### src/rtl/alu_seq_pkg.sv
// alu_seq_pkg: opcode encodings and FSM states shared by the sequential ALU.
package alu_seq_pkg;
  localparam logic [2:0] OP_ADD = 3'b000;
  localparam logic [2:0] OP_SUB = 3'b001;
  localparam logic [2:0] OP_AND = 3'b010;
  localparam logic [2:0] OP_OR  = 3'b011;
  localparam logic [2:0] OP_XOR = 3'b100;
  localparam logic [2:0] OP_SHL = 3'b101;
  localparam logic [2:0] OP_SHR = 3'b110;
  localparam logic [2:0] OP_MUL = 3'b111;
  typedef enum logic {IDLE, EXEC} state_e;
endpackage

### src/rtl/alu_seq_mul.sv
// alu_seq_mul: iterative shift-add multiplier, one bit of a per cycle LSB-first.
// done_o is high during the final step; prod_o is the accumulator including that step.
module alu_seq_mul #(
  parameter int WIDTH   = 8,
  parameter int A_WIDTH = 5
) (
  input  logic                 clk,
  input  logic                 rst,
  input  logic                 start_i,
  input  logic                 flush_i,
  input  logic [A_WIDTH-1:0]   a_i,
  input  logic [WIDTH-1:0]     b_i,
  output logic                 done_o,
  output logic [2*WIDTH-1:0]   prod_o
);
  localparam int CW = $clog2(A_WIDTH + 1);
  logic               run_q, run_d;
  logic [CW-1:0]      cnt_q, cnt_d;
  logic [A_WIDTH-1:0] a_q, a_d;
  logic [2*WIDTH-1:0] b_q, b_d, acc_q, acc_d, sum;
  assign sum    = acc_q + (a_q[0] ? b_q : '0);
  assign done_o = run_q && (cnt_q == CW'(A_WIDTH - 1));
  assign prod_o = sum;
  always_comb begin
    run_d = run_q;
    cnt_d = cnt_q;
    a_d   = a_q;
    b_d   = b_q;
    acc_d = acc_q;
    if (start_i) begin
      run_d = 1'b1;
      cnt_d = '0;
      a_d   = a_i;
      b_d   = {{WIDTH{1'b0}}, b_i};
      acc_d = '0;
    end else if (run_q) begin
      run_d = !flush_i && !done_o;
      cnt_d = cnt_q + 1'b1;
      a_d   = a_q >> 1;
      b_d   = b_q << 1;
      acc_d = sum;
    end
  end
  always_ff @(posedge clk or posedge rst) begin
    if (rst) begin
      run_q <= 1'b0;
      cnt_q <= '0;
      a_q   <= '0;
      b_q   <= '0;
      acc_q <= '0;
    end else begin
      run_q <= run_d;
      cnt_q <= cnt_d;
      a_q   <= a_d;
      b_q   <= b_d;
      acc_q <= acc_d;
    end
  end
endmodule

### src/rtl/alu_seq.sv
// alu_seq: registered ALU with in/out handshake; single-cycle ops inline.
// Define ALU_SEQ_MUL_EN for the multi-cycle multiplier; otherwise opcode 111 passes b through.
module alu_seq
  import alu_seq_pkg::*;
#(
  parameter int WIDTH   = 8,
  parameter int A_WIDTH = 5
) (
  input  logic               clk,
  input  logic               rst,
  input  logic               in_valid,
  output logic               in_ready,
  input  logic               flush,
  input  logic [2:0]         opcode,
  input  logic [A_WIDTH-1:0] a,
  input  logic [WIDTH-1:0]   b,
  output logic               out_valid,
  output logic [WIDTH-1:0]   data_out,
  output logic               zflag,
  output logic               c
);
  logic [WIDTH-1:0] ext_a, res, data_q, data_d;
  logic             cr, z_q, z_d, c_q, c_d, valid_q, valid_d;
  assign ext_a     = WIDTH'(a);
  assign data_out  = data_q;
  assign zflag     = z_q;
  assign c         = c_q;
  assign out_valid = valid_q;
  always_comb begin
    res = b;
    cr  = 1'b0;
    case (opcode)
      OP_ADD: {cr, res} = {1'b0, b} + {1'b0, ext_a};
      OP_SUB: begin
        res = b - ext_a;
        cr  = b >= ext_a;
      end
      OP_AND: res = b & ext_a;
      OP_OR:  res = b | ext_a;
      OP_XOR: res = b ^ ext_a;
      OP_SHL: begin
        res = b << 1;
        cr  = b[WIDTH-1];
      end
      OP_SHR: begin
        res = b >> 1;
        cr  = b[0];
      end
      default: res = b;
    endcase
  end
`ifdef ALU_SEQ_MUL_EN
  state_e             state_q, state_d;
  logic               mul_done;
  logic [2*WIDTH-1:0] prod;
  assign in_ready = state_q == IDLE;
  alu_seq_mul #(.WIDTH(WIDTH), .A_WIDTH(A_WIDTH)) u_mul (
    .clk     (clk),
    .rst     (rst),
    .start_i (in_valid && in_ready && opcode == OP_MUL),
    .flush_i (flush),
    .a_i     (a),
    .b_i     (b),
    .done_o  (mul_done),
    .prod_o  (prod)
  );
  // flush beats a completing MUL so a cancelled product never reaches the flags
  always_comb begin
    state_d = state_q;
    data_d  = data_q;
    z_d     = z_q;
    c_d     = c_q;
    valid_d = 1'b0;
    if (state_q == EXEC) begin
      if (flush) begin
        state_d = IDLE;
      end else if (mul_done) begin
        state_d = IDLE;
        data_d  = prod[WIDTH-1:0];
        z_d     = prod[WIDTH-1:0] == '0;
        c_d     = |prod[2*WIDTH-1:WIDTH];
        valid_d = 1'b1;
      end
    end else if (in_valid) begin
      if (opcode == OP_MUL) begin
        state_d = EXEC;
      end else begin
        data_d  = res;
        z_d     = res == '0;
        c_d     = cr;
        valid_d = 1'b1;
      end
    end
  end
  always_ff @(posedge clk or posedge rst) begin
    if (rst) state_q <= IDLE;
    else     state_q <= state_d;
  end
`else
  logic unused_flush;
  assign unused_flush = flush;
  assign in_ready     = 1'b1;
  always_comb begin
    data_d  = data_q;
    z_d     = z_q;
    c_d     = c_q;
    valid_d = 1'b0;
    if (in_valid) begin
      data_d  = res;
      z_d     = res == '0;
      c_d     = cr;
      valid_d = 1'b1;
    end
  end
`endif
  always_ff @(posedge clk or posedge rst) begin
    if (rst) begin
      data_q  <= '0;
      z_q     <= 1'b0;
      c_q     <= 1'b0;
      valid_q <= 1'b0;
    end else begin
      data_q  <= data_d;
      z_q     <= z_d;
      c_q     <= c_d;
      valid_q <= valid_d;
    end
  end
endmodule

### config.mk
export PLATFORM = asap7
export DESIGN_NAME = alu_seq
export DESIGN_NICKNAME = d
export VERILOG_FILES = /design/src/rtl/alu_seq_pkg.sv /design/src/rtl/alu_seq_mul.sv /design/src/rtl/alu_seq.sv
export SDC_FILE = /design/constraint.sdc
export NUM_CORES = 1
export LEC_CHECK = 0
export ABC_AREA = 1
export BUFFER_PORTS_ARGS = -buffer_cell BUFx2_ASAP7_75t_R
export CORE_ASPECT_RATIO = 1.25
export CORE_MARGIN = 1
export CORE_UTILIZATION = 50
export CORNER = TC
export CTS_BUF_LIST = BUFx2_ASAP7_75t_R
export DETAILED_ROUTE_END_ITERATION = 8
export PLACE_DENSITY = 0.73
export SLEW_MARGIN = 20
export SYNTH_ARGS = -nofsm -noshare
export SYNTH_HDL_FRONTEND = slang
export SYNTH_SLANG_ARGS = --single-unit
### constraint.sdc
# times in ps, capacitances in fF
create_clock -name clk -period 490 [get_ports clk]
set_clock_uncertainty 5 [all_clocks]
set_input_delay 122.5 -clock clk [delete_from_list [all_inputs] [get_ports clk]]
set_output_delay 122.5 -clock clk [all_outputs]
set_load 3 [all_outputs]
# Yosys cells after proc, flatten, opt, wreduce, memory -nomap -nowiden
# Index checks and enable logic that the tools add are counted.
# totals
regBits,11
latchBits,0
mem_bits_rw,0
romBits,0
inputBits,20
out_inout_bits,12
elab_cells,21
n_memories,0
# op_classes
n_addsub,2
mul,0
n_div,0
magnitude_cmp,1
n_eq_ne,6
n_shift,0
n_mux,3
bitwise_logic,3
reduce_logical,2
# ops
cell,count
8-bit one-hot mux with 7 select lines,1
8-bit by 5-bit adder with 9-bit output,1
3-bit equality test (second input constant),3
8-bit by 5-bit AND with 8-bit output,1
8-bit by 5-bit greater-or-equal comparator with 1-bit output,1
8-bit zero test,1
8-bit by 5-bit bitwise OR with 8-bit output,1
8-bit by 5-bit subtractor with 8-bit output,1
8-bit by 5-bit bitwise XOR with 8-bit output,1
3-bit by 2-bit equality test with 1-bit output (second input constant),2
1-bit one-hot mux with 4 select lines,1
3-bit by 1-bit equality test with 1-bit output (second input constant),1
3-bit zero test,1
1-bit two-way mux,1

# Longest topological paths before layout
# Gate-level depths: netlist (run 1).
# depth
depth_word,3
mapped_depth,12
depth_no_buf,12

# Least setup slack after synthesis (run 1)
# Ideal clock, no wire load.
# synth_path
path_kind,in2reg
start,input port a[0]
end,"register data_q[7], in the netlist data_out[7]"
setup_time_ps,21.6
arrival_ps,363.0
required_time_ps,463.4
path_slack_ps,100.5
stages,12
n_path_buf,0
cell_sequence,AND2x2 > FAx1 > NOR2x1 > OAI21x1 > OAI21x1 > NAND2x2 > NOR2x2 > XOR2x2 > NAND2x2 > NAND2x1 > OAI21x1 > NAND2x2
# synth_via
elab_chain_cells,2
# synth_lines
item,line,source
from (decl),alu_seq.sv:15,"input logic [A_WIDTH-1:0] a,"
8-bit by 5-bit subtractor with 8-bit output or 8-bit by 5-bit adder with 9-bit output (tied branches),"alu_seq.sv:35, alu_seq.sv:33",
8-bit one-hot mux with 7 select lines (*),alu_seq.sv:32,case (opcode)
to (signal assigned),alu_seq.sv:123,data_q <= data_d;
to (decl),alu_seq.sv:22,"logic [WIDTH-1:0] ext_a, res, data_q, data_d;"
# Mark *: on every way between the ends. The rest lies on a longest branch, timed or not.
# A chain may end at the register's enable or synchronous reset.

# Worst setup path in the final report (run 1)
# Ends and elaborated chain as after synthesis.

==> out/results.ini, run 1 <==
[clock_tree]
h-tree-depth = 1
clock_path_buffers = 2
cts_hold_buf = 0
cts_setup_buffers = 0
cts_buffers = 3
path_clk_slew_ps = 19
cts_resized = 0
clkLatencyLatePin_ps = 39
cts-root-buf = BUFx2
cts_tree = built
clock-sinks = 11

[detailed_routing]
routed_wl_um = 436
ant_nets = 0
first_pass_iters = 2
vias = 1808
dr_wl_m4_um = 22
wl_m2_um = 163
drt_iter0_drc = 18
wl_m3_um = 232
vias_per_cell = 5.668
wl_per_cell_um = 1.367
top_layer = M5
drcViolationCount = 0

[critical_path]
reg2regPathDepth = 3
r2r_slack_ps = 366
cp-start-kind = input pin
cp.required_ps = 506
path_delay_family = simple AND/OR/NAND/NOR gates
path_buf_inv = 1
crit_path_end_kind = flop
critPathKind = input pin to flop
slowest_stage = XOR2x2
cpPeakStageDelay_ps = 37
cp.arrival_ps = 406
r2r-start = data_out[7]
crit_path_cell_trace = BUFx2 > AND2x2 > FAx1 > NOR2x1 > OAI21x1 > OAI21x1 > NAND2x2 > NOR2x2 > XOR2x2 > NAND2x2 > NAND2x1 > OAI21x1 > NAND2x2
r2r_end = data_out[7]
crit_fanout = 5

[global_route]
grt_pass1_vias = 1774
track_usage_pct = 6.495
grt-ovfl-total = 0
grt_max_degree = 13
grt_pass1_wl_um = 745

[placed_design]
gp_congestion = 0.5140
dp_cells = 315
post-place-ws_ps = 54.53
numPortBuffers = 29
hpwl_um = 399.2

[finish]
n_antenna_cell = 0
final_cells = 319
final_cell_mix = BUFx2 (33), NAND2x1 (32), INVx1 (24), NOR2x1 (24)
area_growth_pct = 11.39
postLayoutCoreUtil_pct = 57.11
layout_commonest_cell = BUFx2
nets = 283
drive_above_1_share_pct = 31.66

[die]
die_w_um = 8.588
die_area_sq_um = 87.90
start_util_pct = 51.27
io_pins = 32
num_rows = 30
core_sq_um = 52.93
die_height_um = 10.24

[min_path]
hold_end = data_out[3]
holdPathStages = 1
hp-start = data_out[3]
hold_class = flop to flop

[power_and_ir_drop]
sw_frac_of_total_pct = 46.70
pwr-share-comb_pct = 59.1
p_int_mw = 0.05528
irDropWorstVdd_mv = 0.5686
power_density_nw_per_um2 = 3433
seq_power_share_pct = 25.2
leakage_nw = 19.65
switchingPower_mw = 0.04846
clkPwrFrac_pct = 15.7

[yosys]
yosys_register_bits = 11
avgSynthCellArea_sq_um = 0.1190
synth_cell_types = 36
netlist_area_sq_um = 27.13
seq_area_frac_synth_pct = 15.37
ys.warnings.count = 1
postSynthCellCount = 228

[timing]
rsz0062_at_grt = false
slew_headroom_pct = 66.40
worstMarginPinSlew_ps = 107.5
fin_tns_setup_ps = 0
fin_ws_ps = 99.56
drv_slew = 0
finalHoldViolCount = 0
setup_viol_count_final = 0
layout_min_cycle_time_ps = 390.4
period_share_pct = 79.68
fmax_mhz = 2561

[run_status]
outcome = complete, no violations

[job]
drv_cap = 0

-- synthesized netlist by cell type --
cell,count,area [sq um]
OR2x2,3,0.2624
INVx4,2,0.1750
MAJx2,1,0.1312
DFFASRHQNx1,11,4.170
NAND2x2,8,1.166
AO21x1,6,0.5249
NAND3x1,11,1.764
NAND2x1,32,2.799
NOR3x1,10,1.604
NOR2x1,24,2.100
INVx2,8,0.4666
AND2x2,7,0.6124
AOI211x1,1,0.1750
OA21x2,1,0.1021
FAx1,3,0.6124
OAI21x1,14,1.633
AND2x4,2,0.2916
AO21x2,1,0.1021
BUFx6f,8,1.166
OA211x2,1,0.1166
OR3x1,2,0.1750
AND3x1,2,0.1750
TIEHIx1,1,0.04374
AOI22x1,3,0.4374
INVx1,24,1.050
BUFx2,4,0.2916
AOI21x1,14,1.633
INVx6,1,0.1166
XOR2x2,4,0.6415
XNOR2x2,2,0.3208
BUFx3,1,0.08748
OAI22x1,5,0.7290
AO22x1,2,0.2624
NOR2x2,6,0.8748
INVx3,2,0.1458
XNOR2x1,1,0.1750
-- power groups by stage --
stage                     clock network [mW]  registers, mW  logic [mW]
after global placement                     0         0.0267      0.0613
after global routing                  0.0174         0.0263      0.0644
final                                 0.0163         0.0261      0.0613
after detailed placement                   0         0.0267      0.0618
after CTS                             0.0167         0.0262      0.0618
after floorplan                            0         0.0265      0.0537
-- registers in the layout (all words and copies together), names as in the netlist --
register,flops
zflag,1
c,1
out_valid,1
data_out,8
-- routing by layer --
layer / vias up / global-route usage [%]
M3: 69 / 14.91
M5: 0 / 2.270
M2: 959 / 12.83
M1: 762 / -
M7: - / 0
M4: 18 / 1.194
M6: 0 / 0
-- worst max-delay path by stage --
stage / startpoint / end / slack (ps) / cells past startpoint
detailed placement: a[0] / data_out[7] / 55 / 13
floorplan: a[0] / data_out[7] / 100 / 12
CTS: a[0] / data_out[7] / 100 / 13
finish: a[0] / data_out[7] / 100 / 13
global placement: a[0] / data_out[7] / 56 / 13
global route: a[0] / data_out[7] / 88 / 13
-- cells by family (layout without fill, tap and decap cells) --
| logic type | after synthesis | after routing | share of synthesized area [%] |
|---|---|---|---|
| compound gates | 48 | 48 | 21.06 |
| xor+xnor | 7 | 7 | 4.191 |
| fa+ha+maj | 4 | 4 | 2.740 |
| buf+inv | 50 | 70 | 12.90 |
| flops | 11 | 11 | 15.37 |
| other cells | 1 | 12 | 0.1612 |
| simple gates | 107 | 107 | 43.58 |
-- through the flow --
stage                     power (mW)  area [sq um]  hold WS [ps]
after floorplan              0.08025         27.61         50.24
after global placement       0.08796         29.93         52.12
after detailed placement     0.08847         29.93         52.37
after CTS                     0.1047         30.22         51.56
after global routing          0.1081         30.22         52.32
final                         0.1038         30.22         51.56
-- worst register-to-register path: stages, from the launching register on --
cell	delay, ps
DFFASRHQNx1	57
INVx1	16
NAND2x1	15
NAND2x2	16
-- final cells by class --
class	instances	area (sq um)
fill	323	22.70
inverter	37	1.954
timing repair buffer	29	2.114
clock buffer	4	0.2916
sequential	11	4.170
multi-input combinational	166	19.42
tie	12	0.5249
tap	60	1.750
Power figures use the tool's default switching activity.
==> run 2, diff against run 1 <==
==> constraint.sdc (replaced) <==
# times in ps, capacitances in fF
create_clock -name clk -period 380 [get_ports clk]
set_clock_uncertainty 5 [all_clocks]
set_input_delay 95 -clock clk [delete_from_list [all_inputs] [get_ports clk]]
set_output_delay 95 -clock clk [all_outputs]
set_load 3 [all_outputs]
==> out/results.ini, run 2 (same netlist as run 1, synthesis figures left out) <==
[timing]
fin_ws_ps = 41.48  ; -58.07 ps
rsz0062_at_grt = false
layout_min_cycle_time_ps = 338.5
setup_viol_count_final = 0  ; unchanged
fmax_mhz = 2954
slew_headroom_pct = 72.44  ; +6.0 points
worstMarginPinSlew_ps = 88.19  ; -19.34 ps
period_share_pct = 89.08
fin_hold_ws_ps = 51.27  ; -0.2930 ps
drv_slew = 0  ; unchanged
fin_tns_setup_ps = 0  ; unchanged
finalHoldViolCount = 0  ; unchanged

[detailed_routing]
drcViolationCount = 0  ; unchanged
vias_per_cell = 5.536  ; -2.3%
wl_per_cell_um = 1.319  ; -3.5%
drt_iter0_drc = 14  ; -4
vias = 1838  ; +1.7%
ant_nets = 0  ; unchanged
first_pass_iters = 2  ; unchanged
routed_wl_um = 438  ; +0.46%

[clock_tree]
clock-sinks = 11  ; unchanged
cts_resized = 0  ; unchanged
cts-root-buf = BUFx2
cts_buffers = 3  ; unchanged
clkLatencyLatePin_ps = 39  ; about the same
path_clk_slew_ps = 19  ; about the same
cts_hold_buf = 0  ; unchanged
cts_setup_buffers = 0  ; unchanged
clock_path_buffers = 2  ; unchanged
h-tree-depth = 1  ; unchanged
cts_tree = built

[global_route]
grt_pass1_vias = 1793  ; +1.1%
track_usage_pct = 6.642  ; +0.15 points
grt-ovfl-total = 0  ; unchanged
grt_pass1_wl_um = 756  ; +1.5%
grt_max_degree = 12  ; -1

[finish]
drive_above_1_share_pct = 34.93  ; +3.3 points
layout_commonest_cell = BUFx2
largest_register_ffs = 8  ; unchanged
n_antenna_cell = 0  ; unchanged
final_cell_mix = BUFx2 (33), NAND2x1 (32), INVx1 (24), NOR2x1 (24)
area_growth_pct = 15.80
fin_area_sq_um = 31.42  ; +4.0%
nets = 296  ; +4.6%

[die]
core_sq_um = 52.93  ; unchanged
start_util_pct = 51.27  ; unchanged
die_area_sq_um = 87.90  ; unchanged
die_w_um = 8.588  ; unchanged
io_pins = 32  ; unchanged
num_rows = 30  ; unchanged
die_height_um = 10.24  ; unchanged

[critical_path]
r2r-start = c
cpPeakStageDelay_ps = 37  ; about the same
r2r_slack_ps = 257  ; -109 ps
crit_fanout = 3  ; -2
crit_path_cell_trace = BUFx2 > AND2x2 > FAx1 > NOR2x1 > OAI21x1 > OAI21x1 > NAND2x2 > NOR2x2 > XOR2x2 > NAND2x2 > NAND2x1 > OAI21x1 > NAND2x2
slowest_stage = XOR2x2
cp.arrival_ps = 355  ; -51 ps
r2r_end = c
critPathKind = input pin to flop
crit_path_end_kind = flop
cp-start-kind = input pin
reg2regPathDepth = 3  ; unchanged
cp.required_ps = 397  ; -109 ps

[placed_design]
post-place-ws_ps = -1.890  ; -56.42 ps
numPortBuffers = 29  ; unchanged
place_area_sq_um = 31.13  ; +4.0%
gp_congestion = 0.5153  ; +0.25%
hpwl_um = 406.8  ; +1.9%

[power_and_ir_drop]
leakage_nw = 21.16  ; +7.6%
power_density_nw_per_um2 = 4387  ; +28%
p_total_mw = 0.1378  ; +33%
irDropWorstVdd_mv = 0.6866  ; +21%

[min_path]
hold_class = flop to flop
hold_end = data_out[3]
hp-start = data_out[3]
holdPathStages = 1  ; unchanged

[run_status]
outcome = complete, no violations

[job]
drv_cap = 0  ; unchanged

[run 2: cell count changes in the layout (fill, tap and decap cells not counted)]
cell,delta
BUFx6f,+1
BUFx3,+12
[run 2: where the power goes]
part	switching [mW]	internal, mW	leakage [nW]	total, mW
sequential	0.00207	0.0317	1.85	0.0338
combinational	0.0507	0.0321	19.0	0.0828
clock	0.0106	0.0106	0.273	0.0212
total	0.0634	0.0744	21.2	0.138
[run 2: area by class of cell]
cell class                      count  area (sq um)
Clock buffer                        4        0.2916
Fill cell                         308         21.51
Inverter                           37         1.954
Multi-Input combinational cell    166         19.42
Sequential cell                    11         4.170
Tap cell                           60         1.750
Tie cell                           12        0.5249
Timing Repair Buffer               42         3.310
[run 2: through the flow]
step | std cells | utilization [%]
5_1_grt | 332 | 59.37
4_1_cts | 332 | 59.37
3_3_place_gp | 328 | 58.82
3_5_place_dp | 328 | 58.82
6_report | 332 | 59.37
2_1_floorplan | 239 | -
[run 2: how the worst max path moves through the flow]
stage | start | to | cells after the start
2_1_floorplan | a[0] | data_out[7] | 12
3_3_place_gp | a[0] | data_out[7] | 13
3_5_place_dp | a[0] | data_out[7] | 13
4_1_cts | a[0] | data_out[7] | 13
5_1_grt | a[0] | data_out[7] | 13
6_report | a[0] | data_out[7] | 13
[run 2: critical path, delay by kind of cell]
family / cells / cell delay [ps]
AND/OR/NAND/NOR: 7 / 117
adder cells (fa/ha/maj): 1 / 31
AO/OA/AOI/OAI: 3 / 56
XOR/XNOR: 1 / 37
buffers and inverters: 1 / 16
[run 2: routing by layer]
metal | global-route usage [%] | routed length, um | vias up
M7 | 0 | 0 | -
M3 | 15.21 | 239 | 60
M4 | 1.102 | 19 | 20
M1 | - | - | 786
M2 | 13.27 | 163 | 972
M5 | 2.321 | 16 | 0
M6 | 0 | 0 | 0
